The PDK used here is ASAP7 with modified .lib files: the timing, capacitance and power values were changed, while the .lef, .gds and wire RC files are unchanged. All results below are for the modified .lib, and differ from what the original PDK gives.

[src/rtl/xor_sweep_ctrl.sv]
// Exhaustive XOR cross-check sequencer: sweeps every (op_a, op_b) pair and counts result mismatches.
// Define XOR_SWEEP_FAILCAP_EN to latch the first failing operand pair on fail_valid/fail_a/fail_b.
module xor_sweep_ctrl #(
  parameter int WIDTH  = 4,
  parameter int SETTLE = 1
) (
  input  logic             clk,
  input  logic             reset,
  input  logic             start,
  input  logic             abort,
  output logic [WIDTH-1:0] op_a,
  output logic [WIDTH-1:0] op_b,
  input  logic [WIDTH-1:0] res_ref,
  input  logic [WIDTH-1:0] res_dut,
  output logic             busy,
  output logic             done,
  output logic             pass,
  output logic [15:0]      err_count,
  output logic             fail_valid,
  output logic [WIDTH-1:0] fail_a,
  output logic [WIDTH-1:0] fail_b
);

  typedef enum logic [1:0] {ST_IDLE, ST_SETTLE, ST_CHECK, ST_DONE} state_e;

  localparam logic [WIDTH-1:0] ONES        = '1;
  localparam logic [3:0]       SETTLE_LAST = 4'(SETTLE - 1);

  state_e           state_q, state_d;
  logic [3:0]       cnt_q, cnt_d;
  logic [WIDTH-1:0] op_a_q, op_a_d, op_b_q, op_b_d;
  logic             pass_q, pass_d;
  logic [15:0]      err_q, err_d;
  logic             fail_valid_q, fail_valid_d;
  logic [WIDTH-1:0] fail_a_q, fail_a_d, fail_b_q, fail_b_d;
  logic             mismatch;

  // Case inequality so an X or Z on either result also counts as a mismatch in simulation.
  assign mismatch = (res_ref !== res_dut);

  always_comb begin
    state_d      = state_q;
    cnt_d        = cnt_q;
    op_a_d       = op_a_q;
    op_b_d       = op_b_q;
    pass_d       = pass_q;
    err_d        = err_q;
    fail_valid_d = fail_valid_q;
    fail_a_d     = fail_a_q;
    fail_b_d     = fail_b_q;

    case (state_q)
      ST_IDLE: begin
        if (start && !abort) begin
          err_d        = '0;
          pass_d       = 1'b0;
          fail_valid_d = 1'b0;
          fail_a_d     = '0;
          fail_b_d     = '0;
          op_a_d       = '0;
          op_b_d       = '0;
          cnt_d        = '0;
          state_d      = ST_SETTLE;
        end
      end
      ST_SETTLE: begin
        if (abort) begin
          pass_d  = 1'b0;
          state_d = ST_IDLE;
        end else if (cnt_q == SETTLE_LAST) begin
          state_d = ST_CHECK;
        end else begin
          cnt_d = cnt_q + 4'd1;
        end
      end
      ST_CHECK: begin
        if (abort) begin
          pass_d  = 1'b0;
          state_d = ST_IDLE;
        end else begin
          if (mismatch) begin
            if (err_q != 16'hFFFF) err_d = err_q + 16'd1;
`ifdef XOR_SWEEP_FAILCAP_EN
            if (!fail_valid_q) begin
              fail_valid_d = 1'b1;
              fail_a_d     = op_a_q;
              fail_b_d     = op_b_q;
            end
`endif
          end
          // The last pair ends the sweep with both operands parked at all-ones.
          if (op_a_q == ONES && op_b_q == ONES) begin
            state_d = ST_DONE;
          end else begin
            op_b_d = op_b_q + WIDTH'(1);
            if (op_b_q == ONES) op_a_d = op_a_q + WIDTH'(1);
            cnt_d   = '0;
            state_d = ST_SETTLE;
          end
        end
      end
      ST_DONE: begin
        pass_d  = (err_q == 16'd0);
        state_d = ST_IDLE;
      end
      default: state_d = ST_IDLE;
    endcase
  end

  always_ff @(posedge clk) begin
    if (reset) begin
      state_q      <= ST_IDLE;
      cnt_q        <= '0;
      op_a_q       <= '0;
      op_b_q       <= '0;
      pass_q       <= 1'b0;
      err_q        <= '0;
      fail_valid_q <= 1'b0;
      fail_a_q     <= '0;
      fail_b_q     <= '0;
    end else begin
      state_q      <= state_d;
      cnt_q        <= cnt_d;
      op_a_q       <= op_a_d;
      op_b_q       <= op_b_d;
      pass_q       <= pass_d;
      err_q        <= err_d;
      fail_valid_q <= fail_valid_d;
      fail_a_q     <= fail_a_d;
      fail_b_q     <= fail_b_d;
    end
  end

  assign op_a      = op_a_q;
  assign op_b      = op_b_q;
  assign busy      = (state_q != ST_IDLE);
  assign done      = (state_q == ST_DONE);
  assign pass      = pass_q;
  assign err_count = err_q;

`ifdef XOR_SWEEP_FAILCAP_EN
  assign fail_valid = fail_valid_q;
  assign fail_a     = fail_a_q;
  assign fail_b     = fail_b_q;
`else
  assign fail_valid = 1'b0;
  assign fail_a     = '0;
  assign fail_b     = '0;
`endif

endmodule
[config.mk]
export PLATFORM = asap7
export DESIGN_NAME = xor_sweep_ctrl
export DESIGN_NICKNAME = d
export VERILOG_FILES = /design/src/rtl/xor_sweep_ctrl.sv
export SDC_FILE = /design/constraint.sdc
export NUM_CORES = 1
export LEC_CHECK = 0
export ABC_AREA = 1
export BUFFER_PORTS_ARGS = -buffer_cell BUFx2_ASAP7_75t_R
export CORE_ASPECT_RATIO = 1.2
export CORE_MARGIN = 2
export CORE_UTILIZATION = 55
export CORNER = TC
export CTS_CLUSTER_SIZE = 16
export DETAILED_ROUTE_END_ITERATION = 10
export PLACE_DENSITY = 0.79
export SYNTH_ARGS = -nofsm -noshare
export SYNTH_HDL_FRONTEND = slang
export SYNTH_SLANG_ARGS = --single-unit
export TC_NLDM_LIB_FILES = /design/modified/asap7sc7p5t_AO_RVT_TT_nldm_211120.lib /design/modified/asap7sc7p5t_INVBUF_RVT_TT_nldm_220122.lib /design/modified/asap7sc7p5t_OA_RVT_TT_nldm_211120.lib /design/modified/asap7sc7p5t_SIMPLE_RVT_TT_nldm_211120.lib /design/modified/asap7sc7p5t_SEQ_RVT_TT_nldm_220123.lib
[constraint.sdc]
# times in ps, capacitances in fF
create_clock -name clk -period 400 [get_ports clk]
set_clock_uncertainty 10 [all_clocks]
set_input_delay 80 -clock clk [delete_from_list [all_inputs] [get_ports clk]]
set_output_delay 80 -clock clk [all_outputs]
set_load 2 [all_outputs]
[asap7_excerpts/config.mk]
# Some lines of asap7/config.mk
# A value set with ?= is a default, which the design's own settings replace.
export DONT_USE_CELLS          = *x1p*_ASAP7* *xp*_ASAP7*
export DONT_USE_CELLS          += SDF* ICG*
export IO_PLACER_H             ?= M4
export IO_PLACER_V             ?= M5
export PLACE_DENSITY ?= 0.60
export MIN_ROUTING_LAYER       ?= M2
export MIN_CLK_ROUTING_LAYER   ?= M4
export MAX_ROUTING_LAYER       ?= M7
[asap7_excerpts/tech.lef]
# Some lines of asap7/lef/asap7_tech_1x_201209.lef
LAYER M1
  TYPE ROUTING ;
  DIRECTION VERTICAL ;
  PITCH 0.036 ;
  WIDTH 0.018 ;
END M1
LAYER M2
  TYPE ROUTING ;
  DIRECTION HORIZONTAL ;
  WIDTH 0.018 ;
  PITCH 0.045 0.036 ;
END M2
LAYER M3
  TYPE ROUTING ;
  DIRECTION VERTICAL ;
  PITCH 0.036 ;
  WIDTH 0.018 ;
END M3
LAYER M4
  TYPE ROUTING ;
  DIRECTION HORIZONTAL ;
  PITCH 0.048 ;
  WIDTH 0.024 ;
END M4
LAYER M5
  TYPE ROUTING ;
  DIRECTION VERTICAL ;
  PITCH 0.048 ;
  WIDTH 0.024 ;
END M5
LAYER M6
  TYPE ROUTING ;
  DIRECTION HORIZONTAL ;
  PITCH 0.064 ;
  WIDTH 0.032 ;
END M6
LAYER M7
  TYPE ROUTING ;
  DIRECTION VERTICAL ;
  PITCH 0.064 ;
  WIDTH 0.032 ;
  TYPE ROUTING ;
  DIRECTION VERTICAL ;
END M7
# Some lines of asap7/lef/asap7sc7p5t_28_R_1x_220121a.lef
SITE asap7sc7p5t
  CLASS CORE ;
  SIZE 0.054 BY 0.270 ;
END asap7sc7p5t
[asap7_excerpts/setRC.tcl]
# Some lines of asap7/setRC.tcl
# kohm/um and fF/um, for estimates until the routed wires are extracted.
set_layer_rc -layer M2 -resistance 4.62311E-02 -capacitance 1.84542E-01
set_layer_rc -layer M3 -resistance 3.63251E-02 -capacitance 1.53955E-01
set_layer_rc -layer M4 -resistance 2.03083E-02 -capacitance 1.89434E-01
set_layer_rc -layer M5 -resistance 1.93005E-02 -capacitance 1.71593E-01
set_layer_rc -layer M6 -resistance 1.18619E-02 -capacitance 1.76146E-01
set_layer_rc -layer M7 -resistance 1.25311E-02 -capacitance 1.47030E-01
set_wire_rc -signal -resistance 3.23151E-02 -capacitance 1.73323E-01
set_wire_rc -clock -resistance 5.13971E-02 -capacitance 1.44549E-01
[asap7_excerpts/modified/cells.lib]
/* modified .lib: these are not the original PDK's values */
/* An excerpt, not the whole library; the values are the modified ones that the flow read. Cells:
   for some kinds of gate, the type with the most total area after synthesis of the first run. Some
   cells of the worst setup path after synthesis of the first run are included. Some of that path's
   arcs have their delay table, with only the index points near the path's slews and loads. The
   other tables are samples, cut to their first index points. Units and nominal conditions, the same
   in each file, are given once. Everything else is left out. */
/* /design/modified/asap7sc7p5t_AO_RVT_TT_nldm_211120.lib (modified) */
library (asap7sc7p5t_AO_RVT_TT_nldm_211120) {
  delay_model : table_lookup;
  capacitive_load_unit (1,ff);
  leakage_power_unit : "1pW";
  time_unit : "1ps";
  voltage_unit : "1V";
  input_threshold_pct_fall : 50;
  input_threshold_pct_rise : 50;
  nom_voltage : 0.7;
  output_threshold_pct_fall : 50;
  output_threshold_pct_rise : 50;
  slew_lower_threshold_pct_fall : 10;
  slew_lower_threshold_pct_rise : 10;
  slew_upper_threshold_pct_fall : 90;
  slew_upper_threshold_pct_rise : 90;
  lu_table_template (delay_template_7x7_x1) {
    variable_1 : input_net_transition;
    variable_2 : total_output_net_capacitance;
  }
  cell (AOI21x1_ASAP7_75t_R) {
    area : 0.11664;
    leakage_power () {
      value : 95.2193;
    }
    pin (Y) {
      direction : output;
      function : "(!A1 * !B) + (!A2 * !B)";
      max_capacitance : 23.04;
      timing () {
        related_pin : "A1";
        timing_sense : negative_unate;
        timing_type : combinational;
        cell_rise (delay_template_7x7_x1) {
          index_1 ("5, 10, 20");
          index_2 ("0.36, 0.72");
          values ( \
            "10.5267, 12.4953", \
            "12.1335, 14.0835", \
            "14.5309, 16.8783" \
          );
        }
      }
    }
    pin (A1) {
      direction : input;
      capacitance : 1.39065;
    }
    pin (A2) {
      direction : input;
      capacitance : 1.20411;
    }
    pin (B) {
      direction : input;
      capacitance : 1.41796;
    }
  }
}
/* /design/modified/asap7sc7p5t_INVBUF_RVT_TT_nldm_220122.lib (modified) */
library (asap7sc7p5t_INVBUF_RVT_TT_nldm_211120) {
  lu_table_template (delay_template_7x7_x1) {
    variable_1 : input_net_transition;
    variable_2 : total_output_net_capacitance;
  }
  cell (BUFx2_ASAP7_75t_R) {
    area : 0.0729;
    leakage_power () {
      value : 124.148;
    }
    pin (Y) {
      direction : output;
      function : "A";
      max_capacitance : 92.16;
      timing () {
        related_pin : "A";
        timing_sense : positive_unate;
        timing_type : combinational;
        cell_rise (delay_template_7x7_x1) {
          index_1 ("5, 10");
          index_2 ("1.44, 2.88");
          values ( \
            "18.853, 22.5442", \
            "20.832, 24.4456" \
          );
        }
      }
    }
    pin (A) {
      direction : input;
      capacitance : 0.806761;
    }
  }
  cell (INVx1_ASAP7_75t_R) {
    area : 0.04374;
    leakage_power () {
      value : 31.2069;
    }
    pin (Y) {
      direction : output;
      function : "!A";
      max_capacitance : 46.08;
    }
    pin (A) {
      direction : input;
      capacitance : 0.830704;
    }
  }
  cell (INVx2_ASAP7_75t_R) {
    area : 0.05832;
    pin (Y) {
      direction : output;
      function : "!A";
      max_capacitance : 92.16;
      timing () {
        related_pin : "A";
        timing_sense : negative_unate;
        timing_type : combinational;
        cell_fall (delay_template_7x7_x1) {
          index_1 ("5, 10, 20");
          index_2 ("1.44, 2.88");
          values ( \
            "8.01413, 11.3703", \
            "10.2336, 13.7751", \
            "13.4331, 18.1684" \
          );
        }
      }
    }
    pin (A) {
      direction : input;
      capacitance : 1.59837;
    }
  }
  cell (INVx4_ASAP7_75t_R) {
    area : 0.08748;
    pin (Y) {
      direction : output;
      function : "!A";
      max_capacitance : 184.32;
      timing () {
        related_pin : "A";
        timing_sense : negative_unate;
        timing_type : combinational;
        cell_fall (delay_template_7x7_x1) {
          index_1 ("20, 40, 80");
          index_2 ("2.88, 5.76");
          values ( \
            "13.5624, 18.2855", \
            "17.7626, 24.367", \
            "23.1234, 32.2647" \
          );
        }
      }
    }
    pin (A) {
      direction : input;
      capacitance : 3.13084;
    }
  }
}
/* /design/modified/asap7sc7p5t_OA_RVT_TT_nldm_211120.lib (modified) */
library (asap7sc7p5t_OA_RVT_TT_nldm_211120) {
  lu_table_template (delay_template_7x7_x1) {
    variable_1 : input_net_transition;
    variable_2 : total_output_net_capacitance;
  }
  cell (OA21x2_ASAP7_75t_R) {
    area : 0.10206;
    leakage_power () {
      value : 113.806;
    }
    pin (Y) {
      direction : output;
      function : "(A1 * B) + (A2 * B)";
      max_capacitance : 92.16;
      timing () {
        related_pin : "A1";
        timing_sense : positive_unate;
        timing_type : combinational;
        cell_rise (delay_template_7x7_x1) {
          index_1 ("5, 10, 20");
          index_2 ("1.44, 2.88");
          values ( \
            "26.504, 31.138", \
            "28.415, 33.0459", \
            "32.5745, 37.1351" \
          );
        }
      }
    }
    pin (A1) {
      direction : input;
      capacitance : 0.809839;
    }
    pin (A2) {
      direction : input;
      capacitance : 0.853941;
    }
    pin (B) {
      direction : input;
      capacitance : 0.836075;
    }
  }
}
/* /design/modified/asap7sc7p5t_SIMPLE_RVT_TT_nldm_211120.lib (modified) */
library (asap7sc7p5t_SIMPLE_RVT_TT_nldm_211120) {
  lu_table_template (delay_template_7x7_x1) {
    variable_1 : input_net_transition;
    variable_2 : total_output_net_capacitance;
  }
  power_lut_template (power_template_7x7_x1) {
    variable_1 : input_transition_time;
    variable_2 : total_output_net_capacitance;
  }
  cell (AND2x2_ASAP7_75t_R) {
    area : 0.08748;
    pin (Y) {
      direction : output;
      function : "(A * B)";
      max_capacitance : 92.16;
      timing () {
        related_pin : "B";
        timing_sense : positive_unate;
        timing_type : combinational;
        cell_fall (delay_template_7x7_x1) {
          index_1 ("5, 10, 20, 40");
          index_2 ("1.44, 2.88");
          values ( \
            "20.9084, 24.3123", \
            "22.7677, 26.1905", \
            "26.8098, 30.2103", \
            "33.9159, 37.4344" \
          );
        }
      }
    }
    pin (A) {
      direction : input;
      capacitance : 0.618657;
    }
    pin (B) {
      direction : input;
      capacitance : 0.673692;
    }
  }
  cell (AND3x1_ASAP7_75t_R) {
    area : 0.08748;
    leakage_power () {
      value : 66.5016;
    }
    pin (Y) {
      direction : output;
      function : "(A * B * C)";
      max_capacitance : 46.08;
    }
    pin (A) {
      direction : input;
      capacitance : 0.754886;
    }
    pin (B) {
      direction : input;
      capacitance : 0.707859;
    }
    pin (C) {
      direction : input;
      capacitance : 0.706931;
    }
  }
  cell (NAND2x1_ASAP7_75t_R) {
    area : 0.08748;
    leakage_power () {
      value : 62.9525;
    }
    pin (Y) {
      direction : output;
      function : "(!A) + (!B)";
      max_capacitance : 46.08;
    }
    pin (A) {
      direction : input;
      capacitance : 1.0991;
    }
    pin (B) {
      direction : input;
      capacitance : 1.09927;
    }
  }
  cell (NAND2x2_ASAP7_75t_R) {
    area : 0.1458;
    pin (Y) {
      direction : output;
      function : "(!A) + (!B)";
      max_capacitance : 92.16;
      timing () {
        related_pin : "A";
        timing_sense : negative_unate;
        timing_type : combinational;
        cell_rise (delay_template_7x7_x1) {
          index_1 ("20, 40, 80");
          index_2 ("11.52, 23.04");
          values ( \
            "41.8151, 68.4315", \
            "50.7138, 76.9812", \
            "67.6481, 94.8034" \
          );
        }
      }
    }
    pin (A) {
      direction : input;
      capacitance : 2.13348;
    }
    pin (B) {
      direction : input;
      capacitance : 2.26387;
    }
  }
  cell (NOR2x1_ASAP7_75t_R) {
    area : 0.08748;
    leakage_power () {
      value : 40.2108;
    }
    pin (Y) {
      direction : output;
      function : "(!A * !B)";
      max_capacitance : 46.08;
      timing () {
        related_pin : "B";
        timing_sense : negative_unate;
        timing_type : combinational;
        cell_fall (delay_template_7x7_x1) {
          index_1 ("10, 20");
          index_2 ("1.44, 2.88, 5.76");
          values ( \
            "9.00253, 12.8269, 20.1074", \
            "11.5706, 15.4963, 22.8532" \
          );
        }
      }
      internal_power () {
        related_pin : "B";
        rise_power (power_template_7x7_x1) {
          index_1 ("5, 10");
          index_2 ("0.72, 1.44");
          values ( \
            "0.244047, 0.24883", \
            "0.23631, 0.243669" \
          );
        }
      }
    }
    pin (A) {
      direction : input;
      capacitance : 1.0314;
    }
    pin (B) {
      direction : input;
      capacitance : 1.0477;
    }
  }
  cell (OR3x1_ASAP7_75t_R) {
    area : 0.08748;
    leakage_power () {
      value : 52.3568;
    }
    pin (Y) {
      direction : output;
      function : "(A) + (B) + (C)";
      max_capacitance : 46.08;
      timing () {
        related_pin : "A";
        timing_sense : positive_unate;
        timing_type : combinational;
        cell_rise (delay_template_7x7_x1) {
          index_1 ("5, 10, 20");
          index_2 ("0.72, 1.44");
          values ( \
            "18.6266, 22.911", \
            "20.9726, 25.2489", \
            "24.9976, 29.2842" \
          );
        }
      }
    }
    pin (A) {
      direction : input;
      capacitance : 0.697981;
    }
    pin (B) {
      direction : input;
      capacitance : 0.652613;
    }
    pin (C) {
      direction : input;
      capacitance : 0.652951;
    }
  }
  cell (TIELOx1_ASAP7_75t_R) {
    area : 0.04374;
    leakage_power () {
      value : 1.00991;
    }
    pin (L) {
      direction : output;
      function : "0";
    }
  }
  cell (XOR2x2_ASAP7_75t_R) {
    area : 0.16038;
    leakage_power () {
      value : 110.076;
    }
    pin (Y) {
      direction : output;
      function : "(A * !B) + (!A * B)";
      max_capacitance : 92.16;
      timing () {
        related_pin : "A";
        timing_sense : positive_unate;
        timing_type : combinational;
        when : "!B";
        cell_rise (delay_template_7x7_x1) {
          index_1 ("5, 10");
          index_2 ("1.44, 2.88");
          values ( \
            "17.246, 20.1708", \
            "18.1491, 21.072" \
          );
        }
      }
      internal_power () {
        related_pin : "B";
        when : "!A";
        rise_power (power_template_7x7_x1) {
          index_1 ("5, 10, 20");
          index_2 ("1.44, 2.88, 5.76");
          values ( \
            "0.148544, 0.15319, 0.159128", \
            "0.146442, 0.151344, 0.157365", \
            "0.144351, 0.148716, 0.152213" \
          );
        }
      }
    }
    pin (A) {
      direction : input;
      capacitance : 1.30759;
    }
    pin (B) {
      direction : input;
      capacitance : 1.38028;
    }
  }
}
/* /design/modified/asap7sc7p5t_SEQ_RVT_TT_nldm_220123.lib (modified) */
library (asap7sc7p5t_SEQ_RVT_TT_nldm_220123) {
  lu_table_template (delay_template_7x7) {
    variable_1 : input_net_transition;
    variable_2 : total_output_net_capacitance;
  }
  power_lut_template (passive_power_template_7x1) {
    variable_1 : input_transition_time;
  }
  cell (DFFHQNx1_ASAP7_75t_R) {
    area : 0.2916;
    leakage_power () {
      value : 114.868;
    }
    pin (QN) {
      direction : output;
      function : "IQN";
      max_capacitance : 46.08;
      timing () {
        related_pin : "CLK";
        timing_sense : non_unate;
        timing_type : rising_edge;
        cell_rise (delay_template_7x7) {
          index_1 ("5, 10, 20");
          index_2 ("0.72, 1.44");
          values ( \
            "40.3216, 44.5123", \
            "41.8057, 46.0011", \
            "44.6079, 48.8045" \
          );
        }
      }
    }
    pin (CLK) {
      direction : input;
      capacitance : 0.517462;
      internal_power () {
        when : "(!D * !QN)";
        fall_power (passive_power_template_7x1) {
          index_1 ("5, 10, 20");
          values ( \
            "0.418901, 0.416396, 0.412089" \
          );
        }
      }
    }
    pin (D) {
      direction : input;
      capacitance : 0.609116;
    }
    ff (IQN,IQNN) {
      clocked_on : "CLK";
      next_state : "!D";
    }
  }
}
The following results are with the modified .lib, not the original.
# --- Word-level counts from Yosys, hierarchy flattened ---
# Index checks and enable logic that the tools add are counted.
totals:
  reg_bits: 31
  latch_bits: 0
  ramBits: 0
  romBits: 0
  elab_cells: 70
  memories: 0
classes:
  addsub: 4
  multipliers: 0
  n_div: 0
  magnitude_cmp: 0
  eq_ne: 17
  shifts: 0
  mux: 27
  n_bitwise: 0
  n_reduce_logical: 16
op_table:
  columns: ["operator", "count"]
  rows:
  - ["$mux W16", 4]
  - ["$mux W4", 10]
  - ["$pmux W16 S2", 1]
  - ["$add A16 B1 Y16 const B", 1]
  - ["$logic_not A16 Y1", 1]
  - ["$ne A16 B16 Y1 const B", 1]
  - ["$ne A2 B2 Y1 const B", 8]
  - ["$pmux W4 S2", 2]
  - ["$add A4 B1 Y4 const B", 3]
  - ["$pmux W4 S3", 1]
  - ["$mux W2", 5]
  - ["$reduce_and A5 Y1", 2]
  - ["$eq A4 B4 Y1 const B", 2]
  - ["$pmux W2 S4", 1]
  - ["$reduce_and A6 Y1", 1]
  - ["$eq A2 B2 Y1 const B", 2]
  - ["$logic_not A4 Y1", 1]
  - ["$nex A4 B4 Y1", 1]
  - ["$reduce_and A2 Y1", 2]
  - ["$reduce_and A4 Y1", 1]
  - ["$reduce_bool A2 Y1", 2]
  - ["$ne A3 B3 Y1 const B", 1]
  - ["$pmux W1 S3", 1]
  - ["$reduce_bool A3 Y1", 1]
  - ["other kinds (7)", 9]

# --- Longest topological paths before layout ---
# Gate-level depths: netlist of the first run.
logic_depth:
  depth_word: 5
  mapped_depth: 11

# --- Worst setup path after synthesis of the first run ---
# OpenSTA, ideal clock, no wires.
synth_path:
  kind: "input-to-reg"
  start: "in abort"
  end: "reg op_a_q[1] (netlist: op_a[1])"
  setup_time_ps: 17.3
  t_arrival_ps: 287.1
  t_required_ps: 372.7
  setup_slack_ps: 85.6
  path_stages: 11
  cell_sequence: "INVx2 -> AND2x2 -> NOR2x2 -> INVx3 -> NAND2x2 -> INVx4 -> NAND2x2 -> NOR2x2 -> NOR2x1 -> NOR2x1 -> NOR2x2"
synth_via:
  elab_chain_len: 4
  elab_cells_between_ends: 5
synth_lines:
  columns: ["element", "line_no", "text"]
  rows:
  - ["start: declaration", "10", "input logic abort,"]
  - ["$logic_not A1 Y1", "54", "if (start && !abort) begin"]
  - ["$logic_and A1 B1 Y1", "54", null]
  - ["$ne A2 B2 Y1 (no line)", null, null]
  - ["$reduce_and A5 Y1 (no line) (*)", null, null]
  - ["end signal: assignment", "124", "op_a_q <= op_a_d;"]
  - ["end: declaration", "31", "logic [WIDTH-1:0] op_a_q, op_a_d, op_b_q, op_b_d;"]
# Mark *: on every way between the ends. The rest lies on a longest branch, timed or not.
# A chain may end at the register's enable or synchronous reset.

# --- Worst setup path in the final report of the first run ---
layout_path:
  start: "reg state_q[1]"
  end: "reg cnt_q[3]"
layout_via:
  elab_chain_len: 3
  elab_cells_between_ends: 11
layout_lines:
  columns: ["element", "line_no", "text"]
  rows:
  - ["start: declaration", "29", "state_e state_q, state_d;"]
  - ["start signal: assignment", "122", "state_q <= state_d;"]
  - ["$eq A2 B2 Y1, or another cell as far along", "52", "case (state_q)"]
  - ["$ne A2 B2 Y1 (no line) / $reduce_bool A3 Y1 (equally long branches)", null, null]
  - ["$reduce_and A6 Y1 (no line)", null, null]
  - ["end signal: assignment", "123", "cnt_q <= cnt_d;"]
  - ["end: declaration", "30", "logic [3:0] cnt_q, cnt_d;"]
# Several ways; a longest one is shown, not always the timed one.

# --- Use of the excerpt's cells after synthesis of the first run ---
synth_cell_usage:
  columns: ["cell_type", "count", "total_area_um2"]
  rows:
  - ["NOR2x1", 114, 9.973]
  - ["DFFHQNx1", 31, 9.040]
  - ["XOR2x2", 14, 2.245]
  - ["NAND2x1", 25, 2.187]
  - ["INVx1", 33, 1.443]
  - ["BUFx2", 14, 1.021]
  - ["NAND2x2", 6, 0.875]
  - ["AND3x1", 8, 0.700]
  - ["OA21x2", 4, 0.408]
  - ["AND2x2", 3, 0.262]
  - ["AOI21x1", 2, 0.233]
  - ["INVx4", 2, 0.175]
  - ["OR3x1", 2, 0.175]
  - ["INVx2", 2, 0.117]
  - ["TIELOx1", 1, 0.044]
  - ["other types (16)", 58, 8.690]
  - ["all cells", 319, 37.587]

# --- Worst setup path after synthesis of the first run, arc by arc ---
# OpenSTA, ideal clock, no wires.
synth_launch:
  kind: "input-to-reg"
  port_arrival_ps: 80.0
synth_path_arcs:
  columns: ["cell_type", "pins", "edge_in_out", "input_slew_ps", "fanout", "load_cap_fF", "cell_delay_ps", "t_out_ps"]
  rows:
  - ["INVx2", "A to Y", "rise to fall", 0.0, 4, 2.75, 8.7, 88.7]
  - ["AND2x2", "B to Y", "fall to fall", 13.6, 1, 2.10, 25.8, 114.5]
  - ["NOR2x2", "B to Y", "fall to rise", 13.4, 3, 4.06, 12.7, 127.2]
  - ["INVx3", "A to Y", "rise to fall", 19.9, 1, 2.26, 13.8, 141.0]
  - ["NAND2x2", "B to Y", "fall to rise", 14.3, 3, 7.16, 27.4, 168.4]
  - ["INVx4", "A to Y", "rise to fall", 45.3, 3, 3.77, 20.6, 189.0]
  - ["NAND2x2", "A to Y", "fall to rise", 22.8, 9, 12.34, 45.0, 233.9]
  - ["NOR2x2", "B to Y", "rise to fall", 71.6, 4, 4.18, 22.4, 256.3]
  - ["NOR2x1", "B to Y", "fall to rise", 24.1, 1, 1.05, 11.5, 267.8]
  - ["NOR2x1", "B to Y", "rise to fall", 14.0, 1, 2.10, 11.8, 279.6]
  - ["NOR2x2", "B to Y", "fall to rise", 16.8, 1, 0.61, 7.5, 287.1]
synth_capture:
  t_arrival_ps: 287.1
  t_required_ps: 372.7
  setup_slack_ps: 85.6

The following results are with the modified .lib, not the original.
==> metrics, run 1 <==
DRT M2 WL=232 um; Layout Utilization=65.4%; power per cell area=4290 mW/mm2; number of global-route vias before repair=2422; ranking of synthesized cells by area=NOR2x1, DFFHQNx1, NOR3x1, XOR2x2, NAND2x1; CTS Sinks=31; Worst-Margin Slew=120 ps; pin count of the biggest net entering global routing=31; ys async rst share=0%; Leak=20.8 nW; Routed WL=647 um; WP data arrival=381 ps; RSZ-0062 raised after global routing=false; Hold Violations, Final=0; fin. max-slew vios=0; Final period util=84.2%; cts hold-fix bufs=0; run status=finished clean; placed instance count=415; gr usage total=5.46%; CP required=444 ps; CTS max path bufs=2; Post-synth top flop=DFFHQNx1; Ys Warns=1; commonest cells after routing, fill and taps aside=NOR2x1, BUFx2, INVx1, DFFHQNx1; H-tree Lvls=2; #FFs+latches synth=31; share of post-route cells with drive strength above 1=27.6%; commonest non-fill, non-tap cell in the layout=NOR2x1; Mapped Cells=319; CTS tree=done; Synth cell types=31; WL M3=339 um; post-synthesis compound-gate area fraction=2.79%; Worst-Skew Late Latency=61 ps; CTS Buf Count=5; Worst Path Max Fanout=10; IO buf count=38; adder-cell area share of the yosys netlist=0%; peak supply drop=1.49 mV; initial core utilization=58.4%; die area=151 um2; Startpoint Class=flop; Avg WL per Cell=1.53 um; M4 Wirelength=36 um; Post-CTS Setup Bufs=0; main combinational cell family by area after synthesis=simple AND/OR/NAND/NOR gates; first-pass GRT wire length=1090 um; row count=32; diode count=0; drt via density=5.66; Max Cap Violations=0; Rel. slew slack=62.6%; final setup TNS=0 ps; Synth area leader=NOR2x1; Iter 0 DRT Violations=42; core area=64.4 um2; Reg clk slew, reported paths=36 ps; Hold WC Path Type=reg2reg; reg-to-reg slack, setup=63 ps; fin crit period=337 ps; synthesis-to-finish area growth=12.1%; Via Count=2396; top-area cell type share of the netlist area=26.5%; post-synthesis xor/xnor area fraction=8.53%; fill cell count=380; post-cts resize count=0; root buffer cell=BUFx2; Nets=370; Non-Filler Instances=423; Die Y=13.1 um; final worst slack=63.1 ps; die width=11.5 um; I/O pin count=48; Crit Path Class=reg2reg; post-DP HPWL=517 um; CP Capture Type=flop; number of remaining DRC errors=0; Placer Congestion=0.558; grt total ovfl=0; hold slack final=50.0 ps; Seq/Total Area, Yosys=24.0%; 1st-pass router iterations=2; syn_area_per_cell=0.118 um2; setup violators final=0; Post-Syn Area=37.6 um2; post-route ant nets=0; post-synthesis simple-gate area fraction=55.7%; Max Freq=2970 MHz; dpl ws=42.6 ps
registers in the layout, summed over array words and instances (netlist names):
register / cells
cnt_q: 4
err_count: 16
op_a: 4
op_b: 4
pass: 1
state_q: 2
power breakdown:
group          internal [mW]  switching (mW)
Clock                 0.0244          0.0347
Combinational         0.0138          0.0348
Sequential            0.0691         0.00394
cell type report:
cell class | count | area [um2] | share of cell area [%]
multi-input cells | 231 | 25.2 | 59.8
flip-flops and latches | 31 | 9.04 | 21.5
repair buffers | 41 | 3.09 | 7.34
inverters | 39 | 1.88 | 4.46
well taps | 64 | 1.87 | 4.43
clock buffers | 8 | 0.671 | 1.59
tie cells | 9 | 0.394 | 0.934
cells in the mapped netlist, types with 2 or more instances:
library cell,number
NAND2x2,6
AND2x2,3
XNOR2x2,6
AOI21x1,2
NOR3x1,25
DFFHQNx1,31
NOR2x1,114
INVx4,2
OR3x1,2
AO21x1,2
AND3x1,8
BUFx6f,2
INVx2,2
INVx1,33
XOR2x2,14
NAND2x1,25
INVx3,2
NOR2x2,6
BUFx2,14
OA21x2,4
NAND3x1,4
AND4x1,3
worst paths after layout:
| path | start | endpoint | cells past startpoint |
|---|---|---|---|
| setup reg to reg | state_q[1] | cnt_q[3] | 8 |
| hold / removal | op_a[3] | op_a[3] | 3 |
| setup / recovery | state_q[1] | cnt_q[3] | 8 |
| hold reg to reg | op_a[3] | op_a[3] | 3 |
critical path: stages (launching register included):
cell and delay, ps:
DFFHQNx1 72, INVx3 28, NAND2x2 41, INVx4 29, AND3x1 72, NOR2x1 40
NOR2x1 15, NOR2x1 10, NOR2x1 8
routing by layer:
layer | share of wire [%] | vias up | track usage [%]
M1 | - | 1027 | -
M5 | 5.9 | 0 | 2.17
M6 | 0 | 0 | 0
M7 | 0 | - | 0
M3 | 52 | 87 | 12.3
M2 | 36 | 1246 | 10.2
M4 | 5.6 | 36 | 1.65
logic make-up after synthesis:
| kind of cell | after synthesis |
|---|---|
| compound gates | 10 |
| simple gates | 201 |
| other cells | 1 |
| buf+inv | 56 |
| flops | 31 |
| xor+xnor | 20 |
metrics by stage:
| stage | total power [mW] | instance area [um2] |
|---|---|---|
| after floorplan | 0.121 | 37.9 |
| after global placement | 0.125 | 41.5 |
| after detailed placement | 0.125 | 41.5 |
| after CTS | 0.182 | 42.1 |
| after global routing | 0.187 | 42.1 |
| final | 0.181 | 42.1 |
(Power assumes the default switching activity.)
==> run 2, diff against run 1 <==
--- a/config.mk
+++ b/config.mk
@@ -5,15 +5,15 @@
 export SDC_FILE = /design/constraint.sdc
 export NUM_CORES = 1
 export LEC_CHECK = 0
-export ABC_AREA = 1
+export ABC_AREA = 0
 export BUFFER_PORTS_ARGS = -buffer_cell BUFx2_ASAP7_75t_R
 export CORE_ASPECT_RATIO = 1.2
 export CORE_MARGIN = 2
-export CORE_UTILIZATION = 55
+export CORE_UTILIZATION = 50
 export CORNER = TC
 export CTS_CLUSTER_SIZE = 16
 export DETAILED_ROUTE_END_ITERATION = 10
-export PLACE_DENSITY = 0.79
+export PLACE_DENSITY = 0.77
 export SYNTH_ARGS = -nofsm -noshare
 export SYNTH_HDL_FRONTEND = slang
 export SYNTH_SLANG_ARGS = --single-unit
==> constraint.sdc (replaced) <==
# times in ps, capacitances in fF
create_clock -name clk -period 290 [get_ports clk]
set_clock_uncertainty 10 [all_clocks]
set_input_delay 58 -clock clk [delete_from_list [all_inputs] [get_ports clk]]
set_output_delay 58 -clock clk [all_outputs]
set_load 2 [all_outputs]
The following results are with the modified .lib, not the original.
==> metrics, run 2 <==
WP buf/inv=1 (-1); gr usage total=6.42% (+0.95 points); #FFs+latches synth=31 (unchanged); final worst slack=-58.4 ps (-122 ps); most frequent cells after synthesis=INVx1, DFFHQNx1, AND3x1, BUFx2; core area=59.2 um2 (-8.0%); Post-Syn Area=30.6 um2 (-19%); H-tree Lvls=2 (unchanged); Leak=34.6 nW (+66%); syn_area_per_cell=0.121 um2 (+2.4%); CTS Buf Count=5 (unchanged); first-pass GRT wire length=1190 um (+9.5%); combinational power share=15.0% (-12 points); failing checks=setup timing; footprint of the multi-input gates=18.4 um2 (-27%); CP Capture Type=flop; drt via density=6.57 (+16%); Placed Area=39.0 um2 (-6.0%); post-route ant nets=0 (unchanged); ys async rst share=0% (unchanged); RSZ-0062 raised after global routing=true; CTS tree=done; Nets=364 (-1.6%); Reg clk slew, reported paths=40 ps (+4 ps); Clk pwr share=43.2% (+11 points); Max Freq=2870 MHz (-3.3%); fin crit period=348 ps (+11.5 ps); Mapped Cells=254 (-20%); Routed WL=762 um (+18%); Worst-Margin Slew=84.4 ps (-35.3 ps); diode count=0 (unchanged); setup violators final=29 (+29); CP required=342 ps (-102 ps); synthesis-to-finish area growth=35.6%; peak supply drop=1.57 mV (+5.2%); Hold WC Path Type=in2reg; Post-synth top flop=DFFHQNx1; final instance area=41.5 um2 (-1.4%); sw frac=32.8% (-7.9 points); Worst Path Max Fanout=7 (-3); Sequential Power Share=41.8% (+1.4 points); Crit Path Class=reg2reg; post-DP HPWL=601 um (+16%); I/O pin count=48 (unchanged); Pwr Total=220 uW (+22%); crit-path most repeated cell=OA31x2; top-area cell type share of the netlist area=29.5% (+3.0 points); critical path's top delay family=simple AND/OR/NAND/NOR gates; commonest non-fill, non-tap cell in the layout=BUFx3; Synth cell types=34 (+9.7%); CTS Sinks=31 (unchanged); Synth area leader=DFFHQNx1; slowest stage delay, CP=72 ps (about the same); placed instance count=396 (-4.6%); fill cell count=315 (-17%); power per cell area=5300 mW/mm2 (+24%); die area=140 um2 (-7.0%); Hold Violations, Final=0 (unchanged); root buffer cell=BUFx2; Final period util=120% (+36 points); grt total ovfl=0 (unchanged); Worst-Skew Late Latency=65 ps (+3 ps); Max Cap Violations=0 (unchanged); fin. max-slew vios=0 (unchanged); crit path cell chain=OR4x2, OR3x1, BUFx3, OA31x2, AND3x1, OA31x2; number of remaining DRC errors=0 (unchanged); WP data arrival=400 ps (+19 ps); pin count of the biggest net entering global routing=13 (-58%); Via Count=2725 (+14%); Crit-path slowest cell=OR4x2; max FFs per register=16 (unchanged); Placer Congestion=0.548 (-1.9%); IO buf count=38 (unchanged); dpl ws=-64.6 ps (-107 ps); Rel. slew slack=73.6% (+11 points); internal power=148 uW (+38%); Psw=72.1 uW (-1.8%); Non-Filler Instances=415 (-1.9%); commonest cells after routing, fill and taps aside=BUFx3, BUFx2, INVx1, DFFHQNx1; die width=11.1 um (-3.5%); share of post-route cells with drive strength above 1=51.8% (+24 points); row count=31 (-3.1%); Ys Warns=1 (unchanged); Seq/Total Area, Yosys=29.5% (+5.5 points); 1st-pass router iterations=4 (+2); ranking of synthesized cells by area=DFFHQNx1, INVx1, OA21x2, AND3x1, OA31x2; run status=finished with violations; flip-flop and latch area=9.07 um2 (+0.32%); number of global-route vias before repair=2586 (+6.8%); Avg WL per Cell=1.84 um (+20%); initial core utilization=51.7% (-6.6 points); Iter 0 DRT Violations=58 (+38%); Die Y=12.6 um (-3.7%); top-count cell post-synth=INVx1; Startpoint Class=flop; CTS max path bufs=2 (unchanged)
-- run 2: cell types whose count changed after synthesis, moves of 10 or more --
| cell | previous run | this run |
|---|---|---|
| NOR2x1 | 114 | 10 |
| NOR3x1 | 25 | 5 |
| NAND2x1 | 25 | 6 |
| OR3x1 | 2 | 15 |
| OA21x2 | 4 | 15 |
| XOR2x2 | 14 | 4 |
-- run 2: final cells by class --
class                      count  share of cell area, %
multi-input combinational    164                   44.2
tie                            9                  0.948
clock buffer                   8                   1.93
sequential                    31                   21.8
inverter                      36                   4.14
timing repair buffer         105                   22.6
tap                           62                   4.35
-- run 2: routing by layer --
| layer | track usage [%] | wire, um | vias to the layer above |
|---|---|---|---|
| M1 | - | - | 1081 |
| M2 | 11.7 | 241 | 1434 |
| M3 | 14.4 | 417 | 169 |
| M4 | 2.46 | 72 | 41 |
| M5 | 2.15 | 31 | 0 |
| M6 | 0 | 0 | 0 |
| M7 | 0 | 0 | - |
-- run 2: path summary, 6_finish.rpt --
kind | start | endpoint | slack (ps) | depth (start not counted)
setup / recovery | err_count[6] | err_count[13] | -58 | 6
hold / removal | reset | err_count[11] | 35 | 3
setup reg to reg | err_count[6] | err_count[13] | -58 | 6
hold reg to reg | op_b[0] | op_b[0] | 69 | 2
-- run 2: stage by stage --
step | setup TNS, ps | util [%] | hold slack (ps)
floorplan | -1180 | - | 51.8
global placement | -1243 | 65.8 | 66.5
detailed placement | -1270 | 65.8 | 69.5
CTS | -959 | 68.6 | 35.0
global route | -1179 | 70.2 | 35.2
finish | -1022 | 70.2 | 34.7
-- run 2: power groups by stage --
| stage | Clock (mW) | Sequential (mW) | Combinational (mW) |
|---|---|---|---|
| finish | 0.0950 | 0.0920 | 0.0330 |
| global route | 0.0985 | 0.0920 | 0.0344 |
| CTS | 0.0938 | 0.0920 | 0.0303 |
| detailed placement | 0 | 0.0962 | 0.0292 |
| global placement | 0 | 0.0962 | 0.0289 |
| floorplan | 0 | 0.0961 | 0.0232 |
-- run 2: kinds of logic (layout without fill, tap and decap cells) --
logic type | Yosys count | in the layout | share of synthesized area (%)
AOI/OAI and AO/OA | 55 | 55 | 23.0
xor gates and xnor gates | 8 | 8 | 4.19
buffers and inverters | 58 | 149 | 10.9
DFF | 31 | 31 | 29.5
other | 1 | 9 | 0.143
and+or+nand+nor | 101 | 101 | 32.2
-- run 2: what timing repair did --
item	in CTS	in global routing
pin swaps	30	19
endpoints found under the hold margin	0	0
hold buffers	0	0
setup endpoints to repair	30	33
setup buffers	6	8
resized for setup	13	14
-- run 2: worst register-to-register path, delay by kind of cell (launching register included) --
kind                   cells  stage delay, ps
buffers and inverters      1              41
and+or+nand+nor            3             163
AOI/OAI and AO/OA          2              78
DFF                        1              54
